### config.mk
export PLATFORM = ihp-sg13g2
export DESIGN_NAME = aes_issue_q
export DESIGN_NICKNAME = d
export VERILOG_FILES = /design/src/rtl/aes_pkg.sv /design/src/rtl/aes_cmd_fifo.sv /design/src/rtl/aes_issue_q.sv
export SDC_FILE = /design/constraint.sdc
export NUM_CORES = 1
export LEC_CHECK = 0
export BUFFER_PORTS_ARGS = -buffer_cell sg13g2_buf_2
export CORE_ASPECT_RATIO = 1.4
export CORE_MARGIN = 24
export CORE_UTILIZATION = 40
export CTS_BUF_LIST = sg13g2_buf_8
export CTS_CLUSTER_SIZE = 7
export DETAILED_ROUTE_END_ITERATION = 8
export HOLD_SLACK_MARGIN = 0.02
export PLACE_DENSITY = 0.7
export SLEW_MARGIN = 10
export SYNTH_ARGS = -nofsm -noshare
export SYNTH_HDL_FRONTEND = slang
export SYNTH_SLANG_ARGS = --single-unit
### constraint.sdc
create_clock -name clk -period 1.4 [get_ports clk]
set_input_delay 0.07 -clock clk [delete_from_list [all_inputs] [get_ports clk]]
set_output_delay 0.07 -clock clk [all_outputs]
set_load 0.01 [all_outputs]
### src/rtl/aes_pkg.sv
// aes_pkg: shared types for the AES command front-end.
//   opcode        - AES command opcodes accepted by the issue queue
//   issue_state_t - issue FSM states
//   AES_DATA_W    - width of AES state / key / result words
//   OPCODE_W      - encoded opcode width
package aes_pkg;

  localparam int AES_DATA_W = 128;
  localparam int OPCODE_W   = 3;

  typedef enum logic [2:0] {
    NOOP            = 3'd0,
    AESENC          = 3'd1,
    AESENCLAST      = 3'd2,
    AESKEYGENASSIST = 3'd3,
    AESENCFULL      = 3'd4
  } opcode;

  typedef enum logic [1:0] {
    ST_IDLE  = 2'd0,
    ST_ISSUE = 2'd1,
    ST_WAIT  = 2'd2,
    ST_RESP  = 2'd3
  } issue_state_t;

endpackage

### src/rtl/aes_cmd_fifo.sv
// aes_cmd_fifo: small synchronous FIFO holding packed AES commands.
//   clk, rst       - clock, synchronous active-high reset
//   push_i, din_i  - write strobe and entry (ignored when full)
//   pop_i, dout_o  - read strobe and head entry (head valid when !empty_o)
//   full_o,empty_o - flags decoded from the registered occupancy count
// Full is derived from the registered count only, so a pop never frees a
// slot for a push in the same cycle.
module aes_cmd_fifo
  import aes_pkg::*;
#(
  parameter int DEPTH = 2,
  parameter int WIDTH = 8
) (
  input  logic             clk,
  input  logic             rst,
  input  logic             push_i,
  input  logic [WIDTH-1:0] din_i,
  input  logic             pop_i,
  output logic [WIDTH-1:0] dout_o,
  output logic             full_o,
  output logic             empty_o
);

  localparam int PTR_W = (DEPTH > 1) ? $clog2(DEPTH) : 1;
  localparam int CNT_W = $clog2(DEPTH + 1);

  logic [WIDTH-1:0] mem_r [DEPTH];
  logic [PTR_W-1:0] wr_ptr_r;
  logic [PTR_W-1:0] rd_ptr_r;
  logic [CNT_W-1:0] count_r;
  logic             push_ok_s;
  logic             pop_ok_s;

  assign full_o    = (count_r == CNT_W'(DEPTH));
  assign empty_o   = (count_r == {CNT_W{1'b0}});
  assign push_ok_s = push_i && !full_o;
  assign pop_ok_s  = pop_i && !empty_o;
  assign dout_o    = mem_r[rd_ptr_r];

  // Pointer and occupancy bookkeeping; simultaneous push+pop keeps the count.
  always_ff @(posedge clk) begin
    if (rst) begin
      wr_ptr_r <= {PTR_W{1'b0}};
      rd_ptr_r <= {PTR_W{1'b0}};
      count_r  <= {CNT_W{1'b0}};
    end else begin
      if (push_ok_s) begin
        wr_ptr_r <= wr_ptr_r + PTR_W'(1);
      end
      if (pop_ok_s) begin
        rd_ptr_r <= rd_ptr_r + PTR_W'(1);
      end
      case ({push_ok_s, pop_ok_s})
        2'b10:   count_r <= count_r + CNT_W'(1);
        2'b01:   count_r <= count_r - CNT_W'(1);
        default: count_r <= count_r;
      endcase
    end
  end

  // Entry storage; contents are don't-care while the count says empty.
  always_ff @(posedge clk) begin
    if (push_ok_s) begin
      mem_r[wr_ptr_r] <= din_i;
    end
  end

endmodule

### src/rtl/aes_issue_q.sv
// aes_issue_q: command front-end for the AES core.
//   clk, rst                       - clock, synchronous active-high reset
//   cmd_valid_i/cmd_ready_o        - command handshake (ready = FIFO not full)
//   cmd_opcode_i/data_i/key_i/tag_i- command payload
//   start_o                        - one-cycle issue pulse to the core
//   opcode_o, data_o, key_o        - issued operands, stable from issue to completion
//   cipher_ready_i, key_ready_i    - core completion pulses
//   result_i                       - core result, valid with a completion pulse
//   rsp_valid_o/rsp_ready_i        - response handshake
//   rsp_data_o, rsp_tag_o, rsp_err_o - response payload (data 0 on error)
//   done_cnt_o                     - wrapping count of delivered responses
module aes_issue_q
  import aes_pkg::*;
#(
  parameter int DEPTH   = 2,
  parameter int TIMEOUT = 64,
  parameter int TAG_W   = 4
) (
  input  logic                  clk,
  input  logic                  rst,
  input  logic                  cmd_valid_i,
  output logic                  cmd_ready_o,
  input  opcode                 cmd_opcode_i,
  input  logic [AES_DATA_W-1:0] cmd_data_i,
  input  logic [AES_DATA_W-1:0] cmd_key_i,
  input  logic [TAG_W-1:0]      cmd_tag_i,
  output logic                  start_o,
  output opcode                 opcode_o,
  output logic [AES_DATA_W-1:0] data_o,
  output logic [AES_DATA_W-1:0] key_o,
  input  logic                  cipher_ready_i,
  input  logic                  key_ready_i,
  input  logic [AES_DATA_W-1:0] result_i,
  output logic                  rsp_valid_o,
  input  logic                  rsp_ready_i,
  output logic [AES_DATA_W-1:0] rsp_data_o,
  output logic [TAG_W-1:0]      rsp_tag_o,
  output logic                  rsp_err_o,
  output logic [15:0]           done_cnt_o
);

  localparam int ENT_W = OPCODE_W + 2 * AES_DATA_W + TAG_W;
  localparam int TMR_W = $clog2(TIMEOUT);
  localparam logic [TMR_W-1:0] TMR_LAST = TMR_W'(TIMEOUT - 1);

  issue_state_t          state_r;
  logic                  start_r;
  opcode                 opcode_r;
  logic [AES_DATA_W-1:0] data_r;
  logic [AES_DATA_W-1:0] key_r;
  logic [TAG_W-1:0]      tag_r;
  logic [TMR_W-1:0]      timer_r;
  logic                  rsp_valid_r;
  logic [AES_DATA_W-1:0] rsp_data_r;
  logic [TAG_W-1:0]      rsp_tag_r;
  logic                  rsp_err_r;
  logic [15:0]           done_cnt_r;

  logic [ENT_W-1:0]      fifo_din_s;
  logic [ENT_W-1:0]      fifo_head_s;
  logic                  fifo_full_s;
  logic                  fifo_empty_s;
  logic                  pop_s;
  opcode                 head_op_s;
  logic [AES_DATA_W-1:0] head_data_s;
  logic [AES_DATA_W-1:0] head_key_s;
  logic [TAG_W-1:0]      head_tag_s;
  logic                  exp_pulse_s;
  logic                  oth_pulse_s;

  assign fifo_din_s  = {cmd_opcode_i, cmd_data_i, cmd_key_i, cmd_tag_i};
  assign head_op_s   = opcode'(fifo_head_s[ENT_W-1 -: OPCODE_W]);
  assign head_data_s = fifo_head_s[TAG_W+2*AES_DATA_W-1 -: AES_DATA_W];
  assign head_key_s  = fifo_head_s[TAG_W+AES_DATA_W-1 -: AES_DATA_W];
  assign head_tag_s  = fifo_head_s[TAG_W-1:0];

  // The head is consumed whenever the FSM idles with work queued, NOOPs included.
  assign pop_s       = (state_r == ST_IDLE) && !fifo_empty_s;
  assign cmd_ready_o = !fifo_full_s;

  aes_cmd_fifo #(
    .DEPTH (DEPTH),
    .WIDTH (ENT_W)
  ) u_fifo (
    .clk     (clk),
    .rst     (rst),
    .push_i  (cmd_valid_i),
    .din_i   (fifo_din_s),
    .pop_i   (pop_s),
    .dout_o  (fifo_head_s),
    .full_o  (fifo_full_s),
    .empty_o (fifo_empty_s)
  );

  // Classify completion pulses against the in-flight opcode.
  always_comb begin
    exp_pulse_s = 1'b0;
    oth_pulse_s = 1'b0;
    if (opcode_r == AESKEYGENASSIST) begin
      exp_pulse_s = key_ready_i;
      oth_pulse_s = cipher_ready_i;
    end else begin
      exp_pulse_s = cipher_ready_i;
      oth_pulse_s = key_ready_i;
    end
  end

  // Issue FSM with watchdog, response registers and completion counter.
  always_ff @(posedge clk) begin
    if (rst) begin
      state_r     <= ST_IDLE;
      start_r     <= 1'b0;
      opcode_r    <= NOOP;
      data_r      <= {AES_DATA_W{1'b0}};
      key_r       <= {AES_DATA_W{1'b0}};
      tag_r       <= {TAG_W{1'b0}};
      timer_r     <= {TMR_W{1'b0}};
      rsp_valid_r <= 1'b0;
      rsp_data_r  <= {AES_DATA_W{1'b0}};
      rsp_tag_r   <= {TAG_W{1'b0}};
      rsp_err_r   <= 1'b0;
      done_cnt_r  <= 16'd0;
    end else begin
      start_r <= 1'b0;
      case (state_r)
        ST_IDLE: begin
          // Operands only change here, so they stay put through ISSUE and WAIT.
          if (pop_s && (head_op_s != NOOP)) begin
            opcode_r <= head_op_s;
            data_r   <= head_data_s;
            key_r    <= head_key_s;
            tag_r    <= head_tag_s;
            start_r  <= 1'b1;
            state_r  <= ST_ISSUE;
          end else begin
            state_r  <= ST_IDLE;
          end
        end
        ST_ISSUE: begin
          timer_r <= {TMR_W{1'b0}};
          state_r <= ST_WAIT;
        end
        ST_WAIT: begin
          // Expected pulse wins when both arrive together.
          if (exp_pulse_s) begin
            rsp_data_r  <= result_i;
            rsp_err_r   <= 1'b0;
            rsp_tag_r   <= tag_r;
            rsp_valid_r <= 1'b1;
            state_r     <= ST_RESP;
          end else if (oth_pulse_s || (timer_r == TMR_LAST)) begin
            rsp_data_r  <= {AES_DATA_W{1'b0}};
            rsp_err_r   <= 1'b1;
            rsp_tag_r   <= tag_r;
            rsp_valid_r <= 1'b1;
            state_r     <= ST_RESP;
          end else begin
            timer_r     <= timer_r + TMR_W'(1);
            state_r     <= ST_WAIT;
          end
        end
        ST_RESP: begin
          if (rsp_ready_i) begin
            rsp_valid_r <= 1'b0;
            done_cnt_r  <= done_cnt_r + 16'd1;
            state_r     <= ST_IDLE;
          end else begin
            state_r     <= ST_RESP;
          end
        end
        default: begin
          state_r <= ST_IDLE;
        end
      endcase
    end
  end

  assign start_o     = start_r;
  assign opcode_o    = opcode_r;
  assign data_o      = data_r;
  assign key_o       = key_r;
  assign rsp_valid_o = rsp_valid_r;
  assign rsp_data_o  = rsp_data_r;
  assign rsp_tag_o   = rsp_tag_r;
  assign rsp_err_o   = rsp_err_r;
  assign done_cnt_o  = done_cnt_r;

endmodule
# == Word level (Yosys, flattened, before mapping) ==
# Memory sizes are Yosys's and may differ from the RTL's. A register that Yosys moved wholly into a read port is not among the register bits.
# Index checks and enable logic that the tools add are counted.
# word_totals
register_bits,426
latch_bits,0
ramBits,526
rom_bits,0
inputBits,397
out_inout_bits,411
word_cells,80
memories,1
# mem_list
memory,depth,width,rd,rd_ports_with_merged_regs,wr,line,rtl
u_fifo.mem_r,2,263,1,1,1,aes_cmd_fifo.sv:27,logic [WIDTH-1:0] mem_r [DEPTH];
# op_classes
add_sub_neg,6
multipliers,0
n_div,0
magnitude_cmp,0
n_eq_ne,12
shifts,0
mux,25
n_bitwise,1
reduce_logical,20
# ops
cell,n
2-to-1 mux 128 bit,2
"adder 16 x 1 -> 16 bit, second input constant",1
2-to-1 mux 1 bit,14
2-to-1 mux 6 bit,2
one-hot mux 6 bit (2 select lines),1
"equality test 2 bit, second input constant",4
2-to-1 mux 4 bit,2
one-hot mux 2 bit (4 select lines),1
nonzero test 2 bit,4
"adder 6 x 1 -> 6 bit, second input constant",1
"equality test 6 bit, second input constant",1
"!= test 2 bit, second input constant",3
AND reduction 2 bit,3
AND reduction 3 bit,2
"equality test 2 x 1 -> 1 bit, second input constant",2
logical AND 1 bit,4
logical NOT 2 bit,2
one-hot mux 2 bit (2 select lines),1
"equality test 3 x 2 -> 1 bit, second input constant",1
"!= test 3 bit, second input constant",1
nonzero test 3 bit,1
"adder 1 bit, second input constant",2
"adder 2 x 1 -> 2 bit, second input constant",1
logical NOT 1 bit,2
6 further kinds,6

# == Depth between registers and ports, before layout ==
# Gate-level depths: netlist (run 1).
# depth
depth_word,6
mapped_depth,9
mapped_depth_nobuf,4

# == Modules after synthesis ==
# Synthesis (run 1) repeated with hierarchy kept, for this count alone.
# unflattened
hier_cells,3310
hier_area_um2,79017.1
# by_module_without_submodules
mod,instances,cells_each,area_per_inst_um2,seq_area_each_um2
aes_cmd_fifo,1,1440,43413.1,26013.1
aes_issue_q,1,1870,35603.9,20673.3

# == Worst setup path after synthesis (run 1) ==
# OpenSTA, ideal clock, no wires.
# synth_path
path_kind,reg2reg
from,"reg done_cnt_r[1], in the netlist done_cnt_o[1]"
to,"reg done_cnt_r[15], in the netlist done_cnt_o[15]"
setup_time_ns,0.126
arrival_ns,1.005
t_required_ns,1.274
setup_slack_ns,0.268
path_stages_with_launch,8
period_less_slack_ns,1.132
cell_sequence,dfrbpq_1 > buf_2 > nand4_1 > buf_2 > or4_1 > buf_2 > or3_1 > a21oi_1
# synth_via
elab_chain_cells,1
# synth_rtl
element,line,rtl
"start, declared",aes_issue_q.sv:57,logic [15:0] done_cnt_r;
"start signal, assigned",aes_issue_q.sv:165,done_cnt_r <= done_cnt_r + 16'd1;
adder 16 x 1 -> 16 bit,aes_issue_q.sv:165,
# No other way between the ends.
# A chain may end at the register's enable or synchronous reset.

# == Worst setup path after layout (run 1) ==
# layout_path
from,in cipher_ready_i
to,reg timer_r[3]
# layout_via
elab_chain_cells,4
word_cells_on_any_way,6
classes_between,eq/ne: 2; mux: 2; reduce/logical: 2
# layout_rtl
element,line,rtl
"start, declared",aes_issue_q.sv:31,"input logic cipher_ready_i,"
2-to-1 mux 1 bit,aes_issue_q.sv:99,if (opcode_r == AESKEYGENASSIST) begin
logical OR 1 bit,aes_issue_q.sv:151,end else if (oth_pulse_s || (timer_r == TMR_LAST)) begin
!= test 2 bit (no line),--,
AND reduction 3 bit (no line) *,--,
"end signal, assigned",aes_issue_q.sv:117,timer_r <= {TMR_W{1'b0}};
"end signal, assigned",aes_issue_q.sv:140,timer_r <= {TMR_W{1'b0}};
"end signal, assigned",aes_issue_q.sv:158,timer_r <= timer_r + TMR_W'(1);
"end, declared",aes_issue_q.sv:52,logic [TMR_W-1:0] timer_r;
# Mark *: on every way between the ends. The rest lies on a longest branch, timed or not.

==> results by stage, run 1 <==
Run status:
- The run finished, with violations left.
- The final reports fail on max-fanout violations.

Timing:
- The fraction of the cycle the final worst path needs is between 90 and 100%.
- The relative slew slack is about nine tenths.
- The number of slew-limit violations in the final report is 0.
- The worst path needs 1.390 ns of the cycle, external delays included.
- The final setup skew is 0.01938 ns.
- The number of hold violations in the final report is 0.
- The final number of setup-violating endpoints is 0.
- The number of max-fanout violations in the final report is 1.
- Summed over all failing endpoints, the final setup total negative slack is 0 ns.
- For the pin with the worst max-slew slack, the measured transition is 0.2402 ns.
- The highest attainable clock frequency is 719.3 MHz.

Power and ir drop:
- The part of the total power dissipated in combinational logic is 17.5%.
- The switching power summed over all nets is 14.91 mW.
- Per report_power, the clock group accounts for between 20% and 30% of the total.
- The leakage power is about 6400 nW.
- Sequential cells account for 59.3% of the total power.
- The internal portion of the total power is 61.72 mW.
- Power spread over the standard cell area amounts to around 730 mW/mm2.
- The worst vdd rail ir drop is 0.01462 V.
- Of the total power, the share spent switching nets is 19.45%.

Drt:
- The first detailed-routing pass took 5 iterations.
- After detailed routing, no signal wire sits above Metal5.
- In this run the remaining antenna-violating nets after routing total 0.
- Wire segments on Metal3 add up to approximately 86000 um in the final route.
- In the routed design, unresolved DRC markers number 0.
- The detailed-routed wire length on Metal4 is ~7500 um.
- The average routed wire per standard cell is 31.46 um.
- The wire length on Metal2 is around 100000 um.
- After the first detailed-routing iteration, the DRC count stood at 1655.
- The routed layout has 32930 vias.
- Wires add up to 193700 um.
- In the routed layout, each cell is associated on average with a via count of 5.350.

Setup path:
- Measured in cells, the most critical reg-to-reg path has a length of 7.
- The cell that appears most often on the critical path is sg13g2_dlygate4sd3_1.
- The critical path depth in cells is 7.
- The element type at the critical path end is a register.
- The worst setup path is launched from an input port.
- STA puts the critical path data required time at 1.74 ns.
- The count of buffering cells on the critical path with inverters included is 3.
- The critical path goes through dlygate4sd3_1, buf_2, nor2_2, dlygate4sd3_1, nand4_1, nor3_1, mux2_1.
- The cell type group with the largest total delay on the critical path is buffers and inverters.
- Of all nets on the critical path, the largest fanout is 4.
- The data arrival at the endpoint of the critical path is between 1.5 and 2 ns.
- The cell type of the slowest stage on the worst timing path is sg13g2_dlygate4sd3_1.
- The critical path in this run is classified as in2reg.
- The largest single stage delay on the critical path is 0.47 ns.

Hold path:
- The min-delay analysis places its worst path in the category in2reg.
- Counting instances, the worst hold path has a depth of 6.

Clock tree:
- The number of buffers between clock root and the deepest sink is 4.
- The tree built by TritonCTS fans out to ~950 sinks.
- The H-tree was split into 5 levels.
- The buffer type at the clock tree root is sg13g2_buf_8.
- The total CTS buffers is 186.
- The clock latency of the later-clocked register in the worst-skew pair is 0.47 ns.
- The clock slew at the register clock pins of the worst setup and hold paths is 0.03 ns.
- The CTS tree is built.

GRT:
- In the global route stage, overall resource usage came out at 10.10%.
- The first global-routing pass estimated 278200 um of wire.
- The via count of the first global-routing pass is around 35000.
- Entering global routing, the biggest net connects 17 pins.
- The total overflow left after global routing is 0.
- The number of antenna violations at the first check in global routing is 0.

Finish:
- At the end of the flow the core is filled with cells to 54.40%.
- The combined flip-flop and latch cell area is around 0.047 mm2.
- The final antenna diode count is 0.
- Fill cells in the final layout number 9959.
- The post-route netlist has 19.82% of its cells at a drive strength greater than 1.
- Compared with the post-synthesis result, the final layout area differs by 34.32%.
- In the final layout, the multi-input gates occupy 0.02715 mm2.
- The net total in the final layout is 6543.

Synth:
- The cell taking the most area after synthesis is sg13g2_dfrbpq_1.
- Summing every instance area after synthesis gives 0.07843 mm2.
- The most instantiated library cell after synthesis is sg13g2_dfrbpq_1.
- For this run, the number of Yosys warnings is 1.
- Summing the sequential cell areas from Yosys gives 59.53% of the chip area.
- The count of different cell masters after synthesis is 28.
- By count the netlist is led by sg13g2_dfrbpq_1 (953), sg13g2_mux2_1 (799), sg13g2_a21oi_1 (277), sg13g2_nand2_1 (270), sg13g2_nor2b_1 (270).
- The synthesized netlist devotes 0.2591% of its cell area to XOR and XNOR gates.
- In this run the biggest area consumer among cell types represents 59.53% of the synthesized area.
- The largest family of logic cells by synthesized area is multiplexers.
- The number of flip-flops and latches in the synthesized netlist is roughly 950.
- Multiplexer cells account for 18.48% of the synthesized area.
- The gate count after technology mapping is 3601.
- The fraction of the mapped netlist area in simple logic gates is 10.98%.
- By area the synthesized netlist is led by sg13g2_dfrbpq_1 (60%), sg13g2_mux2_1 (18%), sg13g2_a21oi_1 (3.2%), sg13g2_nor2b_1 (3.1%), sg13g2_nand2b_1 (3.0%).
- Among all flip-flop cells after synthesis, the most frequent one is sg13g2_dfrbpq_1.
- The synthesized netlist devotes 4.881% of its cell area to compound gates.
- Dividing the synthesized area by the synthesized cell count gives 21.78 um2.

Floorplanning:
- In this run the horizontal extent of the chip is 422.2 um.
- After floorplanning, the core was divided into 137 placement rows.
- The number of tap cells inserted is 0.
- The I/O pin count is between 800 and 900.
- The placeable core region is a little under 0.2 mm2.
- The die is 571.9 um tall.
- The initial utilization of the core area, before any placement, comes to 40.50%.
- The area of the die is 0.2415 mm2.

Place:
- Port buffering added between 800 and 900 buffers.
- The placer's final routability congestion estimate is 0.6633.
- The half-perimeter wire length after placement is 146600 um.

Flow run:
- The count of maximum capacitance violations is 0.
metal layers:
metal   vias up  track usage [%]
Metal5        -                0
Metal4       16           0.6302
Metal3      923            16.19
Metal2    14920            24.35
Metal1    17070                -
flip-flops by register name, indices dropped and copies added (netlist names), named ones only:
signal	flops
data_o	128
done_cnt_o	16
key_o	128
opcode_o	3
rsp_data_o	128
rsp_err_o	1
rsp_tag_o	4
rsp_valid_o	1
start_o	1
state_r	2
tag_r	4
timer_r	6
u_fifo.count_r	2
u_fifo.mem_r	526
u_fifo.rd_ptr_r	1
u_fifo.wr_ptr_r	1
cell type report:
| cell class | count | area share, % |
|---|---|---|
| Timing Repair Buffer | 1680 | 18.23 |
| Sequential cell | 953 | 44.33 |
| Clock inverter | 2 | 0.01206 |
| Inverter | 137 | 0.7079 |
| Clock buffer | 196 | 4.389 |
| Multi-Input combinational cell | 2235 | 25.77 |
| Tie cell | 953 | 6.566 |
per-stage QoR:
step / power [mW] / area (um2) / setup slack, ns / hold WS, ns / cells
finish: 76.63 / 105300 / 0.009762 / 0.09166 / 6156
global route: 79.47 / 105300 / -0.05101 / 0.03974 / 6156
CTS: 76.71 / 105300 / 0.0004963 / 0.02437 / 6157
detailed placement: 58.24 / 94030 / -0.2957 / 0.2392 / 5555
global placement: 57.93 / 93990 / 0.01285 / 0.2345 / 5549
floorplan: 53.95 / 85340 / 0.2685 / 0.1686 / 4553
worst register-to-register path, delay by kind of cell (launching register included):
kind	cells	stage delay (ns)
AO/OA/AOI/OAI	1	0.11
AND/OR/NAND/NOR	2	0.35
flip-flops	1	0.21
buffers and inverters	3	0.33
multiplexers	1	0.18
layout by cell type, fill, tap and decap left out, drive strengths merged:
master | netlist | layout
nand3 | 136 | 136
dfrbpq | 953 | 953
nor2 | 28 | 28
or4 | 1 | 1
nand4 | 7 | 7
nand3b | 2 | 2
nor3 | 10 | 10
and3 | 1 | 1
inv | 137 | 139
a21oi | 277 | 277
buf | 275 | 1479
xor2 | 5 | 5
nand2b | 263 | 263
xnor2 | 9 | 9
tiehi | 1 | 953
dlygate4sd3 | 0 | 397
o21ai | 138 | 138
nand2 | 270 | 270
and2 | 5 | 5
a21o | 5 | 5
or3 | 4 | 4
mux2 | 799 | 799
nor2b | 270 | 270
nor4 | 5 | 5
cells by family after synthesis:
family,Yosys count
and+or+nand+nor,1002
DFF,953
muxes,799
AOI/OAI and AO/OA,420
buffers and inverters,412
xor gates and xnor gates,14
other,1
what timing repair did:
action                                  CTS  global route
setup buffers                             8             1
pin swaps                                 1             3
resized for setup                        14            23
hold buffers                            396             1
hold endpoints to repair                673             1
endpoints found under the setup margin   63           242
power by group through the flow:
stage | logic (mW) | clock network [mW] | registers (mW)
2_1_floorplan | 8.56 | 0 | 45.4
3_3_place_gp | 12.2 | 0 | 45.7
3_5_place_dp | 12.4 | 0 | 45.8
4_1_cts | 13.3 | 17.9 | 45.5
5_1_grt | 14.5 | 19.1 | 45.9
6_report | 13.4 | 17.8 | 45.5
path summary, 6_finish.rpt:
check	from	endpoint	slack, ns
setup / recovery	cipher_ready_i	timer_r[3]$_SDFFE_PP0P_	0.01
hold / removal	key_ready_i	state_r[0]$_SDFF_PP0_	0.09
setup reg to reg	opcode_o[2]$_SDFFE_PP0P_	rsp_data_o[72]$_SDFFE_PP0P_	0.07
hold reg to reg	rsp_data_o[117]$_SDFFE_PP0P_	rsp_data_o[117]$_SDFFE_PP0P_	0.30
Power figures use the tool's default switching activity.
==> run 2, diff against run 1 <==
--- a/config.mk
+++ b/config.mk
@@ -9,7 +9,7 @@
 export CORE_ASPECT_RATIO = 1.4
 export CORE_MARGIN = 24
 export CORE_UTILIZATION = 40
-export CTS_BUF_LIST = sg13g2_buf_8
+export CTS_BUF_LIST = sg13g2_buf_16
 export CTS_CLUSTER_SIZE = 7
 export DETAILED_ROUTE_END_ITERATION = 8
 export HOLD_SLACK_MARGIN = 0.02
==> results by stage, run 2 (synthesis gave the netlist of run 1 again) <==
Run status:
- The flow ran to the end, but the final reports show violations.
- The final reports fail on max-fanout violations.

Setup path:
- In this run the worst setup path begins at timer_r[0]$_SDFFE_PP0P_.
- The element type at the critical path end is a register.
- The slack of the worst reg-to-reg path is 0.06 ns (about the same).
- The type of origin of the critical path is a register.
- The start of the worst register-to-register path is timer_r[0]$_SDFFE_PP0P_.
- The worst reg2reg path depth is 7 (unchanged).
- The worst setup path is of the reg2reg kind.
- The required time of the worst setup path is 1.68 ns (-0.06 ns).
- The data arrival at the endpoint of the critical path is 1.63 ns (-0.10 ns).
- The highest net fanout along the worst path is 7 (+3).
- The endpoint identified for the worst register-to-register timing path is rsp_data_o[75]$_SDFFE_PP0P_.

Drt:
- The first-pass detailed-route iteration total is 5 (unchanged).
- The DRC marker count from the first detailed-route iteration is 1864 (+13%).
- The final antenna-violating net count is 0 (unchanged).
- The DRC violations left is 0 (unchanged).
- The average routed wire per standard cell is 31.92 um (+1.5%).
- The via count normalized by instance count is 5.382 (+0.59%).
- The total wire length after detailed routing is 196500 um (+1.4%).
- The total number of vias is 33120 (+0.58%).

Timing:
- The number of max-fanout violations in the final report was 1 (unchanged).
- The relative slew slack is 90.57% (+0.15 points).
- The final-layout setup total negative slack is 0 ns (unchanged).
- The final number of setup-violating endpoints came to 0 (unchanged).
- The number of slew-limit violations in the final report is 0 (unchanged).
- The highest attainable clock frequency was 744.4 MHz (+3.5%).
- The minimum clock period after layout is 1.343 ns (-0.04689 ns).
- The slew at the pin closest to its max-slew limit is 0.2363 ns (-0.003849 ns).
- The final setup skew is 0.01883 ns (-0.0005520 ns).
- The fraction of the cycle the final worst path needs is 95.95% (-3.3 points).
- The number of hold violations in the final report is 0 (unchanged).

Finish:
- The largest register by flop count is u_fifo.mem_r.
- The fraction of final layout cells sized beyond drive strength 1 is 20.00% (+0.19 points).
- The library cells used most frequently in the layout, excluding fill and tap cells, are sg13g2_tiehi (953), sg13g2_dfrbpq_1 (951), sg13g2_buf_2 (903), sg13g2_mux2_1 (798), sg13g2_dlygate4sd3_1 (395).
- Leaving out fill and tap cells, the most frequent cell in the layout is sg13g2_tiehi.
- The net total in the final layout is 6542 (-0.015%).
- The growth of design area from synthesis to finish is 39.77%.
- The flip-flop count of the largest register, all copies and words added came to 526 (unchanged).
- The post-layout instance area is 0.1096 mm2 (+4.1%).

Place:
- The half-perimeter wire length after placement is 146600 um (unchanged).
- The placed instance area is 0.09403 mm2 (unchanged).
- The placer's final routability congestion estimate came to 0.6633 (unchanged).
- The number of buffers added on ports was 807 (unchanged).

Clock tree:
- The TritonCTS sink count is 953 (unchanged).
- The clock latency of the later-clocked register in the worst-skew pair was 0.42 ns (-0.05 ns).
- The clock slew at the register clock pins of the worst setup and hold paths is 0.03 ns (about the same).
- The number of buffers between clock root and the deepest sink came to 4 (unchanged).
- The total CTS buffers is 186 (unchanged).
- The buffer type at the clock tree root is sg13g2_buf_16.
- TritonCTS built the clock tree.
- The number of H-tree levels was 5 (unchanged).

Hold path:
- The number of stages on the worst hold path was 5 (-1).
- For hold timing, the worst endpoint is rsp_data_o[102]$_SDFFE_PP0P_.
- The worst hold path begins at key_ready_i.
- The worst hold path belongs to the class in2reg.

Floorplanning:
- The horizontal extent of the die came to 422.2 um (unchanged).
- The number of tap cells inserted was 0 (unchanged).
- The effective utilization at floorplan is 40.50% (unchanged).
- The count of standard-cell rows came to 137 (unchanged).
- The die height is 571.9 um (unchanged).
- The placeable core region was 0.1936 mm2 (unchanged).
- The I/O pin count was 808 (unchanged).
- The area of the die is 0.2415 mm2 (unchanged).

Power and ir drop:
- The worst vdd rail ir drop is 0.01649 V (+13%).
- The leakage power was 6257 nW (-1.6%).
- The total power divided by cell area is 807.9 mW/mm2 (+11%).
- The post-layout total power was 88.57 mW (+16%).

GRT:
- The global-route total usage across every layer is 10.28% (+0.18 points).
- The number of antenna violations at the first check in global routing is 1 (+1).
- The wire length of the first global-routing pass was 282600 um (+1.6%).
- The overall overflow remaining after global route is 0 (unchanged).
- The via count of the first global-routing pass is 34800 (+0.47%).
- The pin count of the biggest net entering global routing is 17 (unchanged).

Flow run:
- The count of maximum capacitance violations is 0 (unchanged).
==> run 2: cell count changes in the layout (fill, tap and decap cells not counted), moves of 11 or more <==
cell           change
sg13g2_buf_1      -11
sg13g2_buf_16    +196
sg13g2_buf_2      +11
sg13g2_buf_8     -196
==> run 2: how the worst max path moves through the flow <==
stage	to	slack, ns
after floorplan	done_cnt_o[15]$_SDFFE_PP0P_	0.27
after global placement	key_o[60]$_SDFFE_PP0P_	0.01
after detailed placement	data_o[89]$_SDFFE_PP0P_	-0.30
after CTS	key_o[24]$_SDFFE_PP0P_	0.0009
after global routing	rsp_data_o[44]$_SDFFE_PP0P_	-0.01
final	rsp_data_o[75]$_SDFFE_PP0P_	0.06
==> run 2: metrics by stage <==
step                cells  util (%)  setup WS (ns)  hold slack (ns)
floorplan            4553         -         0.2685           0.1686
global placement     5549     48.54        0.01285           0.2345
detailed placement   5555     48.56        -0.2957           0.2392
CTS                  6156     56.56      0.0008782          0.04098
global route         6155     56.61       -0.01041          0.04980
finish               6155     56.61        0.05665           0.1350
==> run 2: layout make-up <==
type / instances / area (um2)
Antenna cell: 1 / 5.443
Clock buffer: 196 / 8891
Clock inverter: 1 / 5.443
Fill cell: 9502 / 84020
Inverter: 137 / 745.7
Multi-Input combinational cell: 2235 / 27160
Sequential cell: 953 / 46690
Tie cell: 953 / 6916
Timing Repair Buffer: 1679 / 19200
==> run 2: repair_timing <==
item | in CTS | in global routing
setup endpoints to repair | 61 | 132
hold endpoints to repair | 667 | 0
cloned | 0 | 0
gates resized for setup | 15 | 34
pin swaps | 1 | 1
setup buffers | 8 | 2
hold buffers | 396 | 0
==> run 2: report_power, final <==
part / internal, mW / switching, mW
clock: 20.3 / 9.18
combinational: 7.83 / 5.64
sequential: 43.7 / 1.90
total: 71.8 / 16.7
==> run 2: routing by layer <==
layer / vias to the layer above / track usage [%] / part of all wire, % / routed length [um]
Metal1: 17070 / - / - / -
Metal2: 15130 / 25.13 / 52 / 101800
Metal3: 880 / 16.25 / 44 / 86660
Metal4: 39 / 0.5323 / 3.8 / 7416
Metal5: - / 0.05066 / 0.28 / 549
==> run 2: critical path, cell delays in order, from the launching register on <==
cell,delay [ns]
sg13g2_dfrbpq_1,0.23
sg13g2_nand4_1,0.17
sg13g2_o21ai_1,0.15
sg13g2_a21o_1,0.16
sg13g2_buf_8,0.11
sg13g2_buf_8,0.09
sg13g2_buf_1,0.17
sg13g2_o21ai_1,0.11
